===== src/rtl/seq_addsub_unit.sv =====
// seq_addsub_unit: multi-cycle CHUNK-bit-per-clock adder/subtractor with valid/ready handshakes.
// Define ADDSUB_SAT_EN to saturate the result on signed overflow (adds one register stage).
module seq_addsub_unit #(
  parameter int WIDTH = 32,
  parameter int CHUNK = 8
) (
  input  logic             clk,
  input  logic             rst_n,
  input  logic             in_valid,
  output logic             in_ready,
  input  logic [WIDTH-1:0] a,
  input  logic [WIDTH-1:0] b,
  input  logic             sub,
  input  logic             cin,
  output logic             out_valid,
  input  logic             out_ready,
  output logic [WIDTH-1:0] y1,
  output logic [WIDTH:0]   y,
  output logic             cout,
  output logic             ovf
);
  localparam int NCHUNK = WIDTH / CHUNK;
  localparam int CW = (NCHUNK > 1) ? $clog2(NCHUNK) : 1;
  localparam logic [1:0] IDLE = 2'd0;
  localparam logic [1:0] CALC = 2'd1;
  localparam logic [1:0] DONE = 2'd2;
`ifdef ADDSUB_SAT_EN
  localparam logic [1:0] SAT  = 2'd3;
  localparam logic [1:0] LAST = SAT;
`else
  localparam logic [1:0] LAST = DONE;
`endif

  if ((WIDTH % CHUNK) != 0) begin : g_bad_chunk
    $error("seq_addsub_unit: WIDTH must be divisible by CHUNK");
  end

  logic [1:0]       state_q, state_d;
  logic [CW-1:0]    cnt_q, cnt_d;
  logic [WIDTH-1:0] a_q, a_d, b_q, b_d, res_q, res_d;
  logic             carry_q, carry_d, a_msb_q, a_msb_d, b_msb_q, b_msb_d, ovf_q, ovf_d;
  logic [CHUNK:0]   sum;

  // Operands shift right one chunk per cycle; the result fills in from the top.
  always_comb begin
    sum = {1'b0, a_q[CHUNK-1:0]} + {1'b0, b_q[CHUNK-1:0]} + (CHUNK+1)'(carry_q);
    state_d = state_q;
    cnt_d = cnt_q;
    a_d = a_q;
    b_d = b_q;
    res_d = res_q;
    carry_d = carry_q;
    a_msb_d = a_msb_q;
    b_msb_d = b_msb_q;
    ovf_d = ovf_q;
    case (state_q)
      IDLE: if (in_valid) begin
        a_d = a;
        b_d = sub ? ~b : b;
        carry_d = sub ? ~cin : cin;
        a_msb_d = a[WIDTH-1];
        b_msb_d = sub ? ~b[WIDTH-1] : b[WIDTH-1];
        res_d = '0;
        ovf_d = 1'b0;
        cnt_d = '0;
        state_d = CALC;
      end
      CALC: begin
        a_d = a_q >> CHUNK;
        b_d = b_q >> CHUNK;
        res_d = (res_q >> CHUNK) | (WIDTH'(sum[CHUNK-1:0]) << (WIDTH - CHUNK));
        carry_d = sum[CHUNK];
        cnt_d = cnt_q + CW'(1);
        if (cnt_q == CW'(NCHUNK - 1)) begin
          ovf_d = (a_msb_q == b_msb_q) & (sum[CHUNK-1] != a_msb_q);
          state_d = LAST;
        end
      end
`ifdef ADDSUB_SAT_EN
      SAT: begin
        res_d = ovf_q ? (a_msb_q ? {1'b1, {(WIDTH-1){1'b0}}} : {1'b0, {(WIDTH-1){1'b1}}}) : res_q;
        state_d = DONE;
      end
`endif
      DONE: state_d = out_ready ? IDLE : DONE;
      default: state_d = IDLE;
    endcase
  end

  always_ff @(posedge clk or negedge rst_n) begin
    if (!rst_n) begin
      state_q <= IDLE;
      cnt_q <= '0;
      a_q <= '0;
      b_q <= '0;
      res_q <= '0;
      carry_q <= 1'b0;
      a_msb_q <= 1'b0;
      b_msb_q <= 1'b0;
      ovf_q <= 1'b0;
    end else begin
      state_q <= state_d;
      cnt_q <= cnt_d;
      a_q <= a_d;
      b_q <= b_d;
      res_q <= res_d;
      carry_q <= carry_d;
      a_msb_q <= a_msb_d;
      b_msb_q <= b_msb_d;
      ovf_q <= ovf_d;
    end
  end

  // Results are masked outside DONE so a partial sum is never visible.
  assign out_valid = state_q == DONE;
  assign in_ready  = rst_n & (state_q == IDLE);
  assign y1        = out_valid ? res_q : '0;
  assign cout      = out_valid & carry_q;
  assign ovf       = out_valid & ovf_q;
  assign y         = {cout, y1};
endmodule


===== config.mk =====
export PLATFORM = ihp-sg13g2
export DESIGN_NAME = seq_addsub_unit
export DESIGN_NICKNAME = d
export VERILOG_FILES = /design/src/rtl/seq_addsub_unit.sv
export SDC_FILE = /design/constraint.sdc
export NUM_CORES = 1
export LEC_CHECK = 0
export ABC_CLOCK_PERIOD_IN_PS = 1350
export BUFFER_PORTS_ARGS = -buffer_cell sg13g2_buf_4
export CAP_MARGIN = 20
export CORE_ASPECT_RATIO = 2
export CORE_MARGIN = 17
export CORE_UTILIZATION = 50
export DETAILED_ROUTE_END_ITERATION = 7
export GPL_TIMING_DRIVEN = 0
export HOLD_SLACK_MARGIN = 0.02
export PLACE_DENSITY_LB_ADDON = 0.1
export SLEW_MARGIN = 20
export SYNTH_ARGS = -nofsm -noshare
export SYNTH_HDL_FRONTEND = slang
export SYNTH_SLANG_ARGS = --single-unit

===== constraint.sdc =====
create_clock -name clk -period 1.35 [get_ports clk]
set_input_delay 0.135 -clock clk [delete_from_list [all_inputs] [get_ports clk]]
set_output_delay 0.135 -clock clk [all_outputs]
set_load 0.01 [all_outputs]

==> results.md <==
- Outcome: complete, but fails checks
- Total Negative Setup Slacks: -0.373 ns
- Pin slew with the least headroom to its limit: 0.254 ns
- Antenna violations before repair: 0
- Path category of the worst min-delay check: input pin to register
- Number of tap cells added at floorplan: 0
- Flip-flop cell with the highest count after synthesis: sg13g2_dfrbpq_1
- Signed area change from the synthesized netlist to the final layout: 44.0%
- Simple-gate area share of the yosys netlist: 0.139
- Routed length on Metal3: 9.41 mm
- Number of CTS-inserted buffers: 17
- Filler cell count in the final layout: 837
- Final setup slack of the worst path: -0.0557 ns
- Dominant delay contributor by cell family on the critical path: simple AND/OR/NAND/NOR gates
- Part of the total power dissipated in combinational logic: 0.362
- Area of the core region: 19500 sq um
- Fraction of layout instances using a drive strength above 1: 0.289
- Compound-gate portion of the synthesized area: 0.170
- Tmin final: 1.41 ns
- Syn_area_per_cell: 15.7 sq um
- Critical-path maximum fanout: 4
- Post-synthesis instance total: 635
- Leading cell type in the layout, fill and taps excluded: sg13g2_dfrbpq_1
- Io pins: 139
- Number of max-slew violations in the final report: 0
- Cell with the biggest individual delay on the critical path: sg13g2_mux2_1
- Clock tree from TritonCTS: done
- Violated checks: fanout limit, setup timing
- Std cell rows: 52
- Crit path launch type: register
- Layout Skew: 0.00749 ns
- Y dimension of the die: 234 um
- Cell area after layout: 14300 sq um
- Post-synthesis mux area share: 0.00911
- Clock insertion delay at the later pin of the skew report: 0.30 ns
- Number of remaining DRC errors: 0
- Metal4 wire length: 1.99 mm
- #FFs+latches synth: 104
- Maximum frequency from static timing analysis: 0.711 GHz
- GRT Util Overall: 0.111
- Grt ovf: 0
- Delay of the slowest cell on the worst path: 0.21 ns
- Floorplan die area: 31300 sq um
- Starting DRC count in detailed routing: 344
- Placed Cells: 829
- Max-fanout violation count: 1
- Via count of the first global-routing pass: 5201
- Buffers plus inverters on the worst setup path: 3
- Final worst-path cycle share: 1.04
- Post-synthesis share of cell area spent on xor and xnor gates: 0.0714
- Fraction of power consumed by the clock network: 0.184
- Number of input and output port buffers inserted: 137
- Setup repair after global routing missed its margin: yes
- Number of nets produced by synthesis: 705
- Gp weighted congestion: 0.548
- Dominant combinational cell family by area after synthesis: compound AO/OA/AOI/OAI gates
- Final setup fails: 15
- MaxCap Viol Count: 0
- Effective utilization at floorplan: 0.510
- Width of the die: 134 um
- Slew margin rel.: 0.899
- Number of nets still failing antenna checks after routing: 0
- Count of warnings emitted by yosys: 1
- Post-DP Area: 12400 sq um
- End of the worst register-to-register path: ovf_q$_DFFE_PN0P_
- Number of endpoints with negative hold slack in the final report: 0
- Post-synthesis instance area: 9960 sq um
- Layout Cells excl Fill: 861
- Hold path depth: 3
- IR drop worst, VDD: 8210 uV
- Worst hold slack: 0.0430 ns
- Commonest non-fill, non-tap cells in the layout: sg13g2_dfrbpq_1, sg13g2_buf_4, sg13g2_buf_1
- Portion of the post-synthesis area used by sequential elements: 0.512
- Proportion of power drawn by flip-flops and latches: 0.454
- Number of detailed-routing iterations run before antenna repair: 5
- Count of nets after finishing: 925
- Flop2flop setup slack: -0.06 ns
- Antenna diodes: 0
- Crit path arrival time: 1.58 ns
- Path depth of the worst reg2reg path: 10
- Required @ worst endpoint: 1.52 ns
- Worst hold endpoint: a_q[17]$_DFFE_PN0P_
- HPWL after detailed placement: 20.0 mm
- Sw Share: 0.294
- Routed WL per cell: 29.7 um
- Wire length of the first global-routing pass: 37.8 mm
- Source of the worst register-to-register timing path: a_q[3]$_DFFE_PN0P_
- Power per unit of standard cell area: 1020 nW/um^2
- Static leakage: 480 nW
- Metal2 Routed Length: 14.1 mm
- Element type at the critical path end: register
- H-tree level count: 4
- Worst-path clk slew: 0.03 ns
- Number of library cell types mapped by synthesis: 26
- Largest net degree at the start of global routing: 17
- Buffer depth of the longest clock path: 2
- Buffer cell driving the clock tree root: sg13g2_buf_8
- CTS sink count: 104
- Vias per std cell: 6.10
- Cells traversed along the worst timing path: buf_8 > a22oi_1 > buf_1 > nand3b_1 > o21ai_1 > buf_2 > nor4_2 > nor3_2 > mux2_1 > nand4_1
- Sw Pwr: 4.30 mW
- Crit Path Class: register to register
- Internal power summed over all cells: 10.3 mW
- Via Count: 5254
- Worst min-delay path startpoint: a[17]
- Final wirelength: 25.5 mm
[cell families (layout without fill, tap and decap cells)]
kind of cell              Yosys count  after routing
DFF                               104            104
AOI/OAI and AO/OA                 167            167
xor gates and xnor gates           49             49
buffers and inverters             149            375
muxes                               5              5
and+or+nand+nor                   161            161
[worst register-to-register path, stage delays in order, from the launching register on]
cell and delay, ns:
sg13g2_dfrbpq_1 0.18, sg13g2_buf_8 0.08, sg13g2_a22oi_1 0.13, sg13g2_buf_1 0.11
sg13g2_nand3b_1 0.10, sg13g2_o21ai_1 0.07, sg13g2_buf_2 0.13, sg13g2_nor4_2 0.06
sg13g2_nor3_2 0.17, sg13g2_mux2_1 0.21, sg13g2_nand4_1 0.04
[layer usage]
layer,track usage,share of wire
Metal2,0.297,0.55
Metal3,0.144,0.37
Metal4,0.0209,0.078
Metal5,0,0.00023
[synth_stat cells (all sizes together), types with 12 or more instances]
library cell  count  area [sq um]
dfrbpq          104          5090
buf              79           606
inv              70           381
a22oi            65           705
and2             57           517
a21oi            47           432
xnor2            46           668
o21ai            40           363
nor2             33           240
nand2            31           225
a21o             15           191
nor3             13           132
nor2b            12           109
[power by group through the flow]
stage	combinational [mW]	clock, mW	sequential (mW)
floorplan	3.04	0	6.42
global placement	3.98	0	6.60
detailed placement	4.45	0	6.64
CTS	4.98	2.71	6.61
global route	5.78	2.82	6.74
finish	5.31	2.69	6.64
[sequential cells by signal (all words and copies together) (netlist names)]
| name | flops |
|---|---|
| state_q | 2 |
| cnt_q | 2 |
| a_msb_q | 1 |
| res_q | 32 |
| ovf_q | 1 |
| a_q | 32 |
| b_msb_q | 1 |
| b_q | 32 |
| carry_q | 1 |
[worst max path at each step]
stage                           start                     to  slack (ns)  cells after the start
6_report           a_q[3]$_DFFE_PN0P_      ovf_q$_DFFE_PN0P_       -0.06                     10
4_1_cts        state_q[1]$_DFFE_PN0P_                 y1[19]       -0.05                     10
3_3_place_gp       a_q[0]$_DFFE_PN0P_      ovf_q$_DFFE_PN0P_       -0.15                      7
5_1_grt            a_q[3]$_DFFE_PN0P_      ovf_q$_DFFE_PN0P_       -0.14                      9
3_5_place_dp   state_q[1]$_DFFE_PN0P_  res_q[25]$_DFFE_PN0P_       -0.34                     10
2_1_floorplan      b_q[0]$_DFFE_PN0P_      ovf_q$_DFFE_PN0P_        0.07                      8
[final cells by class]
cell class	count	area, sq um	share of cell area
plain buffers	54	606	0.0423
repair buffers	226	3500	0.244
clock inverters	8	43.5	0.00304
multi-input cells	382	3950	0.276
flip-flops and latches	104	5110	0.356
inverters	70	386	0.0270
clock buffers	17	749	0.0523
[stage by stage]
| stage | setup WS [ns] | power, mW | util |
|---|---|---|---|
| finish | -0.0557 | 14.6 | 0.734 |
| floorplan | 0.0730 | 9.46 | - |
| global route | -0.142 | 15.3 | 0.734 |
| global placement | -0.150 | 10.6 | 0.612 |
| detailed placement | -0.345 | 11.1 | 0.633 |
| CTS | -0.0484 | 14.3 | 0.708 |
[repair_timing]
| item | in CTS | in global routing |
|---|---|---|
| hold buffers | 9 | 0 |
| resized for setup | 76 | 104 |
| endpoints found under the hold margin | 9 | 0 |
| setup buffers | 16 | 8 |
| pin swaps | 9 | 4 |
| setup endpoints to repair | 146 | 138 |
| cloned | 0 | 0 |
No activity file was read; power rests on OpenSTA's default activity.
